## src/rtl/vga_mon_pkg.sv

```systemverilog
// Shared definitions for the VGA receive-side frame monitor: nominal
// 640x480 timing, FSM states, err_flags bit positions and CRC constants.
package vga_mon_pkg;

  localparam int unsigned H_TOTAL  = 800;
  localparam int unsigned H_ACTIVE = 640;
  localparam int unsigned V_TOTAL  = 525;
  localparam int unsigned V_ACTIVE = 480;

  localparam int unsigned CNT_W = 10;
  localparam logic [CNT_W-1:0] CNT_MAX = '1;

  typedef enum logic [1:0] {
    ST_UNLOCKED = 2'd0,
    ST_SYNCING  = 2'd1,
    ST_LOCKED   = 2'd2
  } mon_state_e;

  localparam int unsigned ERR_W        = 4;
  localparam int unsigned ERR_H_ACTIVE = 0;
  localparam int unsigned ERR_V_ACTIVE = 1;
  localparam int unsigned ERR_LINE_LEN = 2;
  localparam int unsigned ERR_SATURATE = 3;

  localparam logic [15:0] CRC_POLY = 16'h1021;
  localparam logic [15:0] CRC_INIT = 16'hFFFF;

  // Increment that sticks at the all-ones value.
  function automatic logic [CNT_W-1:0] sat_inc(input logic [CNT_W-1:0] v);
    return (v == CNT_MAX) ? v : v + 1'b1;
  endfunction

endpackage

```

## src/rtl/crc16_ccitt_byte.sv

```systemverilog
// One-byte CRC-16-CCITT update (poly 0x1021, MSB first), purely combinational.
//   crc_i  : current CRC
//   data_i : byte to absorb, bit 7 first
//   crc_o  : CRC after the byte
module crc16_ccitt_byte
  import vga_mon_pkg::*;
(
  input  logic [15:0] crc_i,
  input  logic [7:0]  data_i,
  output logic [15:0] crc_o
);

  always_comb begin
    crc_o = crc_i;
    for (int i = 7; i >= 0; i--) begin
      if (crc_o[15] ^ data_i[i]) crc_o = {crc_o[14:0], 1'b0} ^ CRC_POLY;
      else                       crc_o = {crc_o[14:0], 1'b0};
    end
  end

endmodule

```

## src/rtl/vga_frame_monitor.sv

```systemverilog
// Receive-side VGA monitor: rebuilds pixel coordinates from sync/active,
// measures line/frame timing, CRCs the active pixels of each frame and
// tracks lock to the expected mode.
//   clk, rst                  : pixel clock, async active-high reset
//   vga_hs/vs/r/g/b/active    : sampled video stream
//   pix_valid, rx_x, rx_y     : registered pixel qualifier and coordinates
//   probe_x/y -> probe_rgb/valid : single-pixel capture
//   frame_done, meas_*, frame_crc, err_flags : per-frame results
//   locked                    : FSM in LOCKED
module vga_frame_monitor
  import vga_mon_pkg::*;
#(
  parameter int unsigned EXP_H_ACTIVE    = H_ACTIVE,
  parameter int unsigned EXP_V_ACTIVE    = V_ACTIVE,
  parameter bit          SYNC_ACTIVE_LOW = 1'b1,
  parameter int unsigned LOCK_FRAMES     = 2,
  parameter int unsigned TIMEOUT         = 1048576
) (
  input  logic             clk,
  input  logic             rst,
  input  logic             vga_hs,
  input  logic             vga_vs,
  input  logic [2:0]       vga_r,
  input  logic [2:0]       vga_g,
  input  logic [1:0]       vga_b,
  input  logic             vga_active,
  output logic             pix_valid,
  output logic [CNT_W-1:0] rx_x,
  output logic [CNT_W-1:0] rx_y,
  input  logic [CNT_W-1:0] probe_x,
  input  logic [CNT_W-1:0] probe_y,
  output logic [7:0]       probe_rgb,
  output logic             probe_valid,
  output logic             frame_done,
  output logic [CNT_W-1:0] meas_h_total,
  output logic [CNT_W-1:0] meas_h_active,
  output logic [CNT_W-1:0] meas_v_total,
  output logic [CNT_W-1:0] meas_v_active,
  output logic [15:0]      frame_crc,
  output logic [ERR_W-1:0] err_flags,
  output logic             locked
);

  localparam int unsigned TMO_W  = $clog2(TIMEOUT + 1);
  localparam int unsigned GOOD_W = $clog2(LOCK_FRAMES + 1);

  logic hs_prev_q, vs_prev_q;
  logic [CNT_W-1:0] x_q, x_d, y_q, y_d, h_cnt_q, h_cnt_d, h_last_q, h_last_d;
  logic [CNT_W-1:0] v_cnt_q, v_cnt_d, href_q, href_d;
  logic href_set_q, href_set_d, incons_q, incons_d, sat_q, sat_d;
  logic [15:0] crc_q, crc_d, crc_base_c, crc_next_c;
  logic [TMO_W-1:0] tmo_q, tmo_d;
  logic [GOOD_W-1:0] good_q, good_d;
  mon_state_e state_q, state_d;

  logic pix_valid_q, pix_valid_d, probe_valid_q, probe_valid_d;
  logic frame_done_q, frame_done_d, locked_q, locked_d;
  logic [CNT_W-1:0] rx_x_q, rx_x_d, rx_y_q, rx_y_d;
  logic [CNT_W-1:0] mh_tot_q, mh_tot_d, mh_act_q, mh_act_d;
  logic [CNT_W-1:0] mv_tot_q, mv_tot_d, mv_act_q, mv_act_d;
  logic [7:0] probe_rgb_q, probe_rgb_d;
  logic [15:0] fcrc_q, fcrc_d;
  logic [ERR_W-1:0] err_q, err_d, err_c;

  logic hs_asrt_c, vs_asrt_c, hs_edge_c, vs_edge_c, frame_end_c, tmo_hit_c;
  logic [7:0] pix_c;

  assign hs_asrt_c   = SYNC_ACTIVE_LOW ? ~vga_hs : vga_hs;
  assign vs_asrt_c   = SYNC_ACTIVE_LOW ? ~vga_vs : vga_vs;
  assign hs_edge_c   = hs_asrt_c & ~hs_prev_q;
  assign vs_edge_c   = vs_asrt_c & ~vs_prev_q;
  assign frame_end_c = vs_edge_c & (state_q != ST_UNLOCKED);
  assign tmo_hit_c   = ~vs_edge_c & (tmo_q == TMO_W'(TIMEOUT - 1));
  assign pix_c       = {vga_r, vga_g, vga_b};
  // A sample coinciding with a vsync edge starts the new frame's CRC.
  assign crc_base_c  = vs_edge_c ? CRC_INIT : crc_q;

  crc16_ccitt_byte u_crc (
    .crc_i  (crc_base_c),
    .data_i (pix_c),
    .crc_o  (crc_next_c)
  );

  // Datapath: close the line, then the frame, then absorb this cycle's sample.
  always_comb begin
    x_d = x_q; y_d = y_q; v_cnt_d = v_cnt_q; h_last_d = h_last_q;
    href_d = href_q; href_set_d = href_set_q; incons_d = incons_q; sat_d = sat_q;
    crc_d = crc_base_c;
    pix_valid_d = vga_active; rx_x_d = rx_x_q; rx_y_d = rx_y_q;
    probe_valid_d = 1'b0; probe_rgb_d = probe_rgb_q;
    frame_done_d = frame_end_c;
    mh_tot_d = mh_tot_q; mh_act_d = mh_act_q; mv_tot_d = mv_tot_q; mv_act_d = mv_act_q;
    fcrc_d = fcrc_q; err_d = err_q;
    h_cnt_d = sat_inc(h_cnt_q);
    if (h_cnt_q == CNT_MAX) sat_d = 1'b1;

    // x_q is nonzero exactly when the line held an active pixel.
    if (hs_edge_c) begin
      h_last_d = h_cnt_q;
      h_cnt_d  = CNT_W'(1);
      x_d      = '0;
      v_cnt_d  = sat_inc(v_cnt_q);
      if (v_cnt_q == CNT_MAX) sat_d = 1'b1;
      if (x_q != '0) begin
        y_d = sat_inc(y_q);
        if (y_q == CNT_MAX) sat_d = 1'b1;
        if (!href_set_q) begin
          href_d     = x_q;
          href_set_d = 1'b1;
        end else if (x_q != href_q) begin
          incons_d = 1'b1;
        end
      end
    end

    err_c = '0;
    err_c[ERR_H_ACTIVE] = (href_d != CNT_W'(EXP_H_ACTIVE));
    err_c[ERR_V_ACTIVE] = (y_d != CNT_W'(EXP_V_ACTIVE));
    err_c[ERR_LINE_LEN] = incons_d;
    err_c[ERR_SATURATE] = sat_d;

    if (frame_end_c) begin
      mh_tot_d = h_last_d;
      mh_act_d = href_d;
      mv_tot_d = v_cnt_d;
      mv_act_d = y_d;
      fcrc_d   = crc_q;
      err_d    = err_c;
    end
    if (vs_edge_c) begin
      y_d = '0; v_cnt_d = '0; href_d = '0; href_set_d = 1'b0;
      incons_d = 1'b0; sat_d = 1'b0;
    end

    if (vga_active) begin
      rx_x_d = x_d;
      rx_y_d = y_d;
      crc_d  = crc_next_c;
      if (x_d == CNT_MAX) sat_d = 1'b1;
      if (x_d == probe_x && y_d == probe_y) begin
        probe_valid_d = 1'b1;
        probe_rgb_d   = pix_c;
      end
      x_d = sat_inc(x_d);
    end
  end

  // Lock FSM next state; timeout overrides everything.
  always_comb begin
    state_d = state_q;
    good_d  = good_q;
    tmo_d   = vs_edge_c ? '0 : ((tmo_q == TMO_W'(TIMEOUT)) ? tmo_q : tmo_q + 1'b1);
    case (state_q)
      ST_UNLOCKED: begin
        if (vs_edge_c) begin
          state_d = ST_SYNCING;
          good_d  = '0;
        end
      end
      ST_SYNCING: begin
        if (frame_end_c) begin
          if (err_c != '0) begin
            good_d = '0;
          end else if (32'(good_q) + 32'd1 >= LOCK_FRAMES) begin
            state_d = ST_LOCKED;
            good_d  = '0;
          end else begin
            good_d = good_q + 1'b1;
          end
        end
      end
      ST_LOCKED: begin
        if (frame_end_c && err_c != '0) begin
          state_d = ST_SYNCING;
          good_d  = '0;
        end
      end
      default: state_d = ST_UNLOCKED;
    endcase
    if (tmo_hit_c) begin
      state_d = ST_UNLOCKED;
      good_d  = '0;
    end
    locked_d = (state_d == ST_LOCKED);
  end

  always_ff @(posedge clk or posedge rst) begin
    if (rst) begin
      hs_prev_q <= 1'b0; vs_prev_q <= 1'b0;
      x_q <= '0; y_q <= '0; h_cnt_q <= '0; h_last_q <= '0; v_cnt_q <= '0;
      href_q <= '0; href_set_q <= 1'b0; incons_q <= 1'b0; sat_q <= 1'b0;
      crc_q <= CRC_INIT; tmo_q <= '0; good_q <= '0; state_q <= ST_UNLOCKED;
      pix_valid_q <= 1'b0; rx_x_q <= '0; rx_y_q <= '0;
      probe_valid_q <= 1'b0; probe_rgb_q <= '0; frame_done_q <= 1'b0;
      mh_tot_q <= '0; mh_act_q <= '0; mv_tot_q <= '0; mv_act_q <= '0;
      fcrc_q <= '0; err_q <= '0; locked_q <= 1'b0;
    end else begin
      hs_prev_q <= hs_asrt_c; vs_prev_q <= vs_asrt_c;
      x_q <= x_d; y_q <= y_d; h_cnt_q <= h_cnt_d; h_last_q <= h_last_d; v_cnt_q <= v_cnt_d;
      href_q <= href_d; href_set_q <= href_set_d; incons_q <= incons_d; sat_q <= sat_d;
      crc_q <= crc_d; tmo_q <= tmo_d; good_q <= good_d; state_q <= state_d;
      pix_valid_q <= pix_valid_d; rx_x_q <= rx_x_d; rx_y_q <= rx_y_d;
      probe_valid_q <= probe_valid_d; probe_rgb_q <= probe_rgb_d; frame_done_q <= frame_done_d;
      mh_tot_q <= mh_tot_d; mh_act_q <= mh_act_d; mv_tot_q <= mv_tot_d; mv_act_q <= mv_act_d;
      fcrc_q <= fcrc_d; err_q <= err_d; locked_q <= locked_d;
    end
  end

  assign pix_valid     = pix_valid_q;
  assign rx_x          = rx_x_q;
  assign rx_y          = rx_y_q;
  assign probe_rgb     = probe_rgb_q;
  assign probe_valid   = probe_valid_q;
  assign frame_done    = frame_done_q;
  assign meas_h_total  = mh_tot_q;
  assign meas_h_active = mh_act_q;
  assign meas_v_total  = mv_tot_q;
  assign meas_v_active = mv_act_q;
  assign frame_crc     = fcrc_q;
  assign err_flags     = err_q;
  assign locked        = locked_q;

endmodule

```

## config.mk

```make
export PLATFORM = ihp-sg13g2
export DESIGN_NAME = vga_frame_monitor
export DESIGN_NICKNAME = d
export VERILOG_FILES = /design/src/rtl/vga_mon_pkg.sv /design/src/rtl/crc16_ccitt_byte.sv /design/src/rtl/vga_frame_monitor.sv
export SDC_FILE = /design/constraint.sdc
export NUM_CORES = 1
export LEC_CHECK = 0
export BUFFER_PORTS_ARGS = -buffer_cell sg13g2_buf_2
export CORE_UTILIZATION = 50
export DETAILED_ROUTE_END_ITERATION = 8
export MAX_ROUTING_LAYER = Metal4
export PLACE_DENSITY_LB_ADDON = 0.2
export REMOVE_ABC_BUFFERS = 1
export SLEW_MARGIN = 20
export SYNTH_ARGS = -nofsm -noshare
export SYNTH_HDL_FRONTEND = slang
export SYNTH_SLANG_ARGS = --single-unit
```

## constraint.sdc

```tcl
create_clock -name clk -period 6.55 [get_ports clk]
set_clock_uncertainty 0.2 [all_clocks]
set_input_delay 0.655 -clock clk [delete_from_list [all_inputs] [get_ports clk]]
set_output_delay 0.655 -clock clk [all_outputs]
set_load 0.05 [all_outputs]
```

==> impl_metrics.yaml, run 1 <==
synth:
  synth_xor_area_share_pct: 5.84
  ys.warnings.count: 1
  synth_comb_area_leader: "simple AND/OR/NAND/NOR gates"
  ys_seq_elements: 196
  synth.top_cell.area_share_pct: 55.2
  synth_top_cell_by_area: "dfrbpq_1"
  syn_avg_cell_area_um2: 18.3
  synth_compound_area_share_pct: 8.55
  synthMuxAreaShare_pct: 8.15
  ys_top_cells_by_area: "dfrbpq_1, mux2_1, o21ai_1, nand2_1, xnor2_1"
  yosysSeqAreaShare_pct: 55.2
  synthSimpleGateAreaFrac_pct: 17.6
  netlist_area_um2: 17400
  syn_inst: 948
  ys.flop_type: "dfrbpq_1"
  synth_cell_type_count: 33
floorplan:
  ioPinCount: 125
  rows: 48
  initial_utilization_pct: 51.6
  fp.coreArea_um2: 33700
  n_tap_cell: 0
  chipWidth_um: 221
  die_y_um: 221
  dieArea_um2: 49100
sta:
  setup_viol: 0
  min_period_over_period_pct: 45.0
  drv_slew: 0
  worst_pin_slew_ps: 630
  rsz0062_at_grt: "no"
  hold_viol_final: 0
  period_needed_ps: 2950
  drv_fanout: 1
  fmax_mhz: 340
  relSlewSlack_pct: 74.9
  setup_tns_ps: 0
  hold_slack_ps: 79.8
finish:
  drive_above_1_share_pct: 16.1
  syn2layout_area_growth_pct: 15.6
  nNetsFinal: 1179
  mostFrequentLayoutCell: "dfrbpq_1"
  diodes: 0
  final_cell_mix: "dfrbpq_1, buf_2, nand2_1"
  fill_cells: 1728
detailed_routing:
  via_per_inst: 6.27
  drt-pass1-iter-count: 4
  drt-total-wl_um: 32000
  wl_per_cell_um: 27.9
  vias: 7202
  antenna_left: 0
  drt_iter0_drc: 337
  drc: 0
worst_setup_path:
  crit_fanout: 8
  crit_chain: "buf_2 -> or2_1 -> buf_1 -> buf_1 -> buf_1 -> nand3_1 -> o21ai_1 -> a22oi_1 -> nor4_1 -> nand4_1 -> nor4_2 -> mux2_1"
  r2r_start: "x_q[9]$_DFF_PP0_"
  crit_buf_inv: 4
  startpoint: "vga_hs"
  critPathArrivalTime_ps: 2990
  crit_family: "simple AND/OR/NAND/NOR gates"
  worstPathRequired_ps: 6600
  crit_slowest_cell: "nor4_2"
  cp-end-kind: "flip-flop"
  cp-start-kind: "input pin"
  slowest_delay_ps: 540
  crit_top_cell: "buf_1"
  critPathKind: "input pin to flip-flop"
clock_network:
  cts_resized: 0
  clock_latency_ps: 380
  clockRootBuffer: "buf_8"
  path_clk_slew_ps: 30
  cts_buffer_depth: 3
  cts_tree: "done"
  holdBufCountCts: 0
  postCtsSetupBuffers: 0
  cts.sinks: 196
  cts_buffers: 49
  h-tree-depth: 5
grt:
  antenna_found_initial: 0
  grt_usage_pct: 12.1
  grt_pass1_wl_um: 50800
  grt_max_degree: 17
  grt_pass1_vias: 7791
  grt-ovfl-total: 0
power_and_ir_drop:
  p_leak_nw: 979
  switchingPower_mw: 0.733
  pwr-share-seq_pct: 55.0
  power_frac_comb_pct: 13.7
  powerDensity_nw_per_um2: 173
  switching_share_pct: 21.1
  cellInternalPower_mw: 2.73
  irDropWorstVdd_v: 0.00401
  p_clk_share_pct: 31.3
min_path:
  hp-start: "meas_v_total[3]$_DFFE_PP0P_"
  hold_path.class: "flip-flop to flip-flop"
run_status:
  violations: "max-fanout violations"
  status: "finished with violations"
placed_design:
  dp_hpwl_um: 24800
  portBuffers: 124
  gp_congestion: 0.659
job:
  max_cap_violations: 0
==> through the flow <==
step | setup slack [ps] | utilization [%] | cells | power, mW | cell area [um2]
floorplan | 1920 | - | 879 | 2.26 | 16800
global placement | 3290 | 55.1 | 1095 | 2.39 | 18600
detailed placement | 3250 | 55.1 | 1095 | 2.40 | 18600
CTS | 3650 | 59.6 | 1148 | 3.48 | 20100
global route | 3400 | 59.6 | 1148 | 3.59 | 20100
finish | 3600 | 59.6 | 1148 | 3.47 | 20100
==> worst reg2reg max path, stage delays in order, from the launching register on <==
cell,delay (ps)
dfrbpq_1,300
nor2_1,130
nand3_1,90
buf_1,170
buf_1,190
nand3_1,170
a221oi_1,290
xnor2_1,150
nand4_1,240
nor4_2,530
mux2_1,270
==> worst paths after layout <==
path,endpoint,slack (ps),cells past startpoint
hold / removal,meas_v_total[3]$_DFFE_PP0P_,80,2
min in group asynchronous,tmo_q[19]$_DFFE_PP0P_,410,2
max in group asynchronous,rx_x[7]$_DFFE_PP0P_,4160,9
setup / recovery,probe_rgb[4]$_DFFE_PP0P_,3600,12
setup reg to reg,probe_rgb[4]$_DFFE_PP0P_,3700,10
hold reg to reg,meas_v_total[3]$_DFFE_PP0P_,80,2
==> cell families after synthesis <==
family,count (synthesis)
buffers and inverters,106
multiplexers,77
flip-flops,196
XOR/XNOR,70
AO/OA/AOI/OAI,154
AND/OR/NAND/NOR,345
==> final cells by class <==
cell class	count	area (um2)	share of cell area [%]
Clock buffer	49	1500	7.48
Inverter	37	201	1.00
Timing Repair Buffer	216	1790	8.92
Clock inverter	4	21.8	0.108
Sequential cell	196	9600	47.8
Multi-Input combinational cell	646	6980	34.7
==> flip-flops by register name, summed over array words and instances (netlist names), 4 cells and up <==
register / count
rx_x: 10
y_q: 10
err_flags: 4
h_last_q: 10
meas_v_active: 10
meas_h_active: 10
probe_rgb: 8
href_q: 10
meas_v_total: 10
tmo_q: 21
v_cnt_q: 10
meas_h_total: 10
crc_q: 16
rx_y: 10
h_cnt_q: 10
x_q: 10
frame_crc: 16
==> per-layer routing <==
metal   global-route usage, %  wire length (um)
Metal4                 0.0179               471
Metal5                      -                 0
Metal2                   20.9             16900
Metal3                   14.7             14700
==> Yosys cell counts (5+ instances only) <==
cell	count
nor2_1	70
mux2_1	76
a21o_1	9
nand2b_1	14
and4_1	5
and3_1	7
dfrbpq_1	196
nand3_1	44
or2_1	7
and2_1	26
buf_4	6
xor2_1	23
nand2_1	104
buf_1	51
a22oi_1	14
xnor2_1	47
nor3_1	11
nor4_2	6
a221oi_1	6
o21ai_1	90
nand4_1	20
inv_1	37
buf_2	9
nor4_1	18
a21oi_1	35
==> power by group through the flow <==
| stage | Combinational [mW] | Clock, mW | Sequential (mW) |
|---|---|---|---|
| 6_report | 0.475 | 1.09 | 1.91 |
| 5_1_grt | 0.517 | 1.15 | 1.92 |
| 4_1_cts | 0.478 | 1.10 | 1.91 |
| 3_5_place_dp | 0.476 | 0 | 1.92 |
| 3_3_place_gp | 0.469 | 0 | 1.92 |
| 2_1_floorplan | 0.238 | 0 | 2.02 |
Note: power is estimated with default switching activity, not from simulation.
==> run 2: changes to the inputs <==
==> constraint.sdc (replaced) <==
create_clock -name clk -period 3 [get_ports clk]
set_clock_uncertainty 0.2 [all_clocks]
set_input_delay 0.3 -clock clk [delete_from_list [all_inputs] [get_ports clk]]
set_output_delay 0.3 -clock clk [all_outputs]
set_load 0.05 [all_outputs]
==> run 2 against run 1 <==
Against the previous run:
- critical endpoint unchanged
- first-iteration DRC count up 14%
- via count up 1.0%
- final area up 1.2%
- setup slack worse by 3200 ps
- combinational power up 120%
- largest power group unchanged
- sequential power up 120%
- non-clock buffer count up 21
- wire length up 0.57%
- the flow still finishes with violations (max-fanout violations)
==> impl_metrics.yaml, run 2 (synthesized netlist as in run 1, its figures left out) <==
placed_design:
  gp_congestion: 0.661
  placed_area_um2: 18700
  portBuffers: 124
  dp_hpwl_um: 24700
  dp.cells: 1106
floorplan:
  ioPinCount: 125
  rows: 48
  die_y_um: 221
  fp.coreArea_um2: 33700
  dieArea_um2: 49100
  initial_utilization_pct: 51.6
  chipWidth_um: 221
  n_tap_cell: 0
worst_setup_path:
  crit_fanout: 8
  cp-start-kind: "flip-flop"
  crit_slowest_cell: "nand4_1"
  slowest_delay_ps: 390
  critPathKind: "flip-flop to flip-flop"
  r2r_end: "probe_rgb[4]$_DFFE_PP0P_"
  r2r_start: "y_q[0]$_DFF_PP0_"
  crit_chain: "nand4_1 -> or2_1 -> nor4_1 -> mux2_1 -> xnor2_1 -> nand4_1 -> nor4_2 -> buf_1 -> mux2_1"
  worstPathRequired_ps: 3060
  critPathArrivalTime_ps: 2660
  r2r.worst_path.cells: 9
  cp-end-kind: "flip-flop"
  crit_buf_inv: 1
  startpoint: "y_q[0]$_DFF_PP0_"
  crit_family: "simple AND/OR/NAND/NOR gates"
  ff2ff_setup_slack_ps: 400
clock_network:
  clockRootBuffer: "buf_8"
  cts_buffers: 49
  path_clk_slew_ps: 30
  cts_buffer_depth: 3
  clock_latency_ps: 370
  h-tree-depth: 5
  cts_tree: "done"
  cts.sinks: 196
grt:
  grt-ovfl-total: 0
  grt_pass1_vias: 7706
  grt_usage_pct: 12.2
  antenna_found_initial: 0
  grt_max_degree: 17
  grt_pass1_wl_um: 50800
power_and_ir_drop:
  power_frac_comb_pct: 13.8
  irDropWorstVdd_v: 0.00671
  p_clk_share_pct: 31.4
  powerDensity_nw_per_um2: 373
  pwr-share-seq_pct: 54.8
  p_leak_nw: 966
  power_mw: 7.58
  switching_share_pct: 21.1
  switchingPower_mw: 1.60
  cellInternalPower_mw: 5.98
sta:
  drv_fanout: 1
  hold_viol_final: 0
  relSlewSlack_pct: 82.1
  drv_slew: 0
  period_needed_ps: 2600
  worst_pin_slew_ps: 449
  setup_tns_ps: 0
  rsz0062_at_grt: "no"
  setup_viol: 0
  fmax_mhz: 384
  min_period_over_period_pct: 86.7
finish:
  stdcell_count: 1169
  final_area_um2: 20300
  largest_reg_flops: 21
  syn2layout_area_growth_pct: 17.0
  drive_above_1_share_pct: 16.0
  nNetsFinal: 1200
  diodes: 0
  final_cell_mix: "dfrbpq_1, buf_2, nand2_1"
  mostFrequentLayoutCell: "dfrbpq_1"
  top_register: "tmo_q"
min_path:
  hold_path.class: "input pin to flip-flop"
  min_path_cells: 4
  worstHoldEndpoint: "probe_valid$_DFF_PP0_"
  hp-start: "probe_y[6]"
run_status:
  status: "finished with violations"
  violations: "max-fanout violations"
detailed_routing:
  vias: 7277
  drt-pass1-iter-count: 4
  wl_per_cell_um: 27.6
  antenna_left: 0
  drc: 0
  drt_iter0_drc: 385
  drt-total-wl_um: 32200
  via_per_inst: 6.22
job:
  max_cap_violations: 0
## run 2: changes by cell type in the layout (fill, tap and decap cells not counted)
cell	delta
dlygate4sd3_1	+10
buf_1	+9
buf_2	+2
## run 2: how the worst max path moves through the flow
| stage | to | slack [ps] | depth (start not counted) |
|---|---|---|---|
| finish | probe_rgb[4]$_DFFE_PP0P_ | 400 | 9 |
| global route | probe_rgb[2]$_DFFE_PP0P_ | 230 | 9 |
| CTS | probe_rgb[2]$_DFFE_PP0P_ | 420 | 9 |
| detailed placement | probe_rgb[2]$_DFFE_PP0P_ | 420 | 9 |
| global placement | probe_rgb[6]$_DFFE_PP0P_ | 470 | 12 |
| floorplan | err_flags[0]$_DFFE_PP0P_ | -1270 | 4 |
## run 2: repair_timing
action | in CTS | in global routing
hold buffers | 10 | 0
endpoints found under the hold margin | 14 | 0
resized for setup | 0 | 0
setup buffers | 0 | 0
## run 2: layer usage
metal   wire [um]  global-route usage [%]  up-vias
Metal5          0                       -        -
Metal4        606                       0        0
Metal3      14700                    14.4      104
Metal2      16900                    21.5     3327
Metal1          -                       -     3846
## run 2: power by group through the flow
stage          Combinational, mW  Sequential [mW]  Clock [mW]
3_5_place_dp                1.04             4.19           0
3_3_place_gp                1.03             4.19           0
2_1_floorplan              0.520             4.41           0
5_1_grt                     1.14             4.19        2.51
4_1_cts                     1.06             4.16        2.40
6_report                    1.05             4.16        2.38
## run 2: layout make-up
class	instances	area, um2
timing repair buffer	237	2040
inverter	37	201
fill	1724	13400
sequential	196	9600
clock buffer	49	1500
multi-input combinational	646	6980
clock inverter	4	21.8
## run 2: per-stage QoR
stage	hold slack [ps]	util (%)	setup WS [ps]
6_report	25.6	60.4	398
3_3_place_gp	72.3	55.4	469
2_1_floorplan	69.8	-	-1270
4_1_cts	14.1	60.4	418
3_5_place_dp	77.1	55.4	418
5_1_grt	11.4	60.4	229
## run 2: worst min-delay path: stages
cell and delay (ps):
buf_2 70, xnor2_1 70, nand4_1 70, nor4_1 50
==> run 3: changes to the inputs <==
==> constraint.sdc (replaced) <==
create_clock -name clk -period 2.65 [get_ports clk]
set_clock_uncertainty 0.2 [all_clocks]
set_input_delay 0.265 -clock clk [delete_from_list [all_inputs] [get_ports clk]]
set_output_delay 0.265 -clock clk [all_outputs]
set_load 0.05 [all_outputs]
==> run 3 against run 2 <==
Against the previous run:
- the flow still finishes with violations (max-fanout violations)
- sequential share of layout area down 0.26 points
- final area up 0.54%
- via count up 1.7%
- setup slack worse by 190 ps
- combinational power up 14%
- first-iteration DRC count up 7.0%
- critical path depth up 4
==> impl_metrics.yaml, run 3 (synthesized netlist as in run 1, its figures left out) <==
clock_network:
  cts.sinks: 196
  cts_resized: 0
  clock_latency_ps: 380
  cts_tree: "done"
  cts_buffer_depth: 3
  h-tree-depth: 5
  cts_buffers: 49
  path_clk_slew_ps: 30
  clockRootBuffer: "buf_8"
worst_setup_path:
  critPathArrivalTime_ps: 2500
  cp-end-kind: "flip-flop"
  crit_fanout: 8
  r2r_end: "probe_valid$_DFF_PP0_"
  ff2ff_setup_slack_ps: 210
  critPathKind: "input pin to flip-flop"
  crit_end: "probe_rgb[7]$_DFFE_PP0P_"
  cp-start-kind: "input pin"
  startpoint: "vga_hs"
  worstPathRequired_ps: 2710
  r2r.worst_path.cells: 9
  r2r_start: "x_q[8]$_DFF_PP0_"
sta:
  fmax_mhz: 409
  min_period_over_period_pct: 92.3
  drv_fanout: 1
  hold_viol_final: 0
  rsz0062_at_grt: "no"
  drv_slew: 0
  worst_pin_slew_ps: 476
  relSlewSlack_pct: 81.0
  setup_viol: 0
  period_needed_ps: 2450
finish:
  largest_reg_flops: 21
  drive_above_1_share_pct: 16.4
  mostFrequentLayoutCell: "dfrbpq_1"
  top_register: "tmo_q"
  stdcell_count: 1175
  final_cell_mix: "dfrbpq_1, buf_2, nand2_1"
  final_area_um2: 20500
  syn2layout_area_growth_pct: 17.6
  diodes: 0
  fill_cells: 1717
  nNetsFinal: 1206
detailed_routing:
  drt_iter0_drc: 412
  via_per_inst: 6.30
  antenna_left: 0
  drt-total-wl_um: 32800
  vias: 7402
  drc: 0
  wl_per_cell_um: 27.9
  drt-pass1-iter-count: 4
placed_design:
  dp_hpwl_um: 25000
  placed_area_um2: 18700
  portBuffers: 124
  gp_congestion: 0.669
  dp.cells: 1106
grt:
  grt_pass1_wl_um: 51100
  grt_usage_pct: 12.3
  grt_max_degree: 17
  grt-ovfl-total: 0
  antenna_found_initial: 0
  grt_pass1_vias: 7792
floorplan:
  die_y_um: 221
  chipWidth_um: 221
  ioPinCount: 125
  dieArea_um2: 49100
  initial_utilization_pct: 51.6
  rows: 48
  fp.coreArea_um2: 33700
  n_tap_cell: 0
job:
  max_cap_violations: 0
power_and_ir_drop:
  powerDensity_nw_per_um2: 421
  irDropWorstVdd_v: 0.0120
  p_leak_nw: 964
run_status:
  violations: "max-fanout violations"
  status: "finished with violations"
min_path:
  hold_path.class: "input pin to flip-flop"
## run 3: metrics by stage
step / TNS [ps] / hold slack (ps) / setup slack [ps] / power (mW) / utilization (%)
floorplan: -331060 / 69.8 / -1590 / 5.58 / -
CTS: 0 / 1.55 / 178 / 8.64 / 60.6
global route: 0 / 6.92 / 10.4 / 8.90 / 60.7
detailed placement: 0 / 77.1 / 238 / 5.93 / 55.4
finish: 0 / 20.2 / 203 / 8.61 / 60.7
global placement: 0 / 72.4 / 295 / 5.91 / 55.4
## run 3: final cells by class
| type | count | area (um2) | area share, % |
|---|---|---|---|
| flip-flops and latches | 196 | 9600 | 46.9 |
| clock inverters | 4 | 21.8 | 0.106 |
| clock buffers | 49 | 1500 | 7.35 |
| multi-input cells | 646 | 6980 | 34.1 |
| repair buffers | 243 | 2150 | 10.5 |
| inverters | 37 | 201 | 0.985 |
## run 3: layer usage
metal	vias to the layer above	track usage, %	wire length [um]
Metal1	3855	-	-
Metal3	104	14.5	14900
Metal2	3443	21.7	17500
Metal4	0	0	507
Metal5	-	-	0
## run 3: report_power, final
part / internal, mW / switching, mW
combinational: 0.467 / 0.735
sequential: 4.51 / 0.193
clock: 1.80 / 0.900
total: 6.78 / 1.83
## run 3: worst min path at each step
| stage | from | end | slack [ps] | depth (start not counted) |
|---|---|---|---|---|
| 2_1_floorplan | h_last_q[3]$_DFF_PP0_ | h_last_q[3]$_DFF_PP0_ | 70 | 2 |
| 4_1_cts | probe_y[0] | probe_valid$_DFF_PP0_ | 2 | 4 |
| 3_3_place_gp | frame_crc[3]$_DFFE_PP0P_ | frame_crc[3]$_DFFE_PP0P_ | 70 | 2 |
| 6_report | probe_y[0] | probe_valid$_DFF_PP0_ | 20 | 4 |
| 5_1_grt | probe_y[0] | probe_valid$_DFF_PP0_ | 7 | 4 |
| 3_5_place_dp | frame_crc[3]$_DFFE_PP0P_ | frame_crc[3]$_DFFE_PP0P_ | 80 | 2 |
## run 3: what timing repair did
action / 4_1_cts / 5_1_grt
endpoints found under the setup margin: 0 / 1
hold buffers: 14 / 0
setup buffers: 0 / 2
endpoints found under the hold margin: 17 / 0
## run 3: critical path, cell delays in order
cell and delay [ps]:
dlygate4sd3_1 380, buf_2 90, nor2_1 170, buf_1 190
buf_1 150, nand2_1 90, nor4_1 250, o21ai_1 140
a22oi_1 160, o21ai_1 130, nor4_2 120, buf_2 190
mux2_1 190
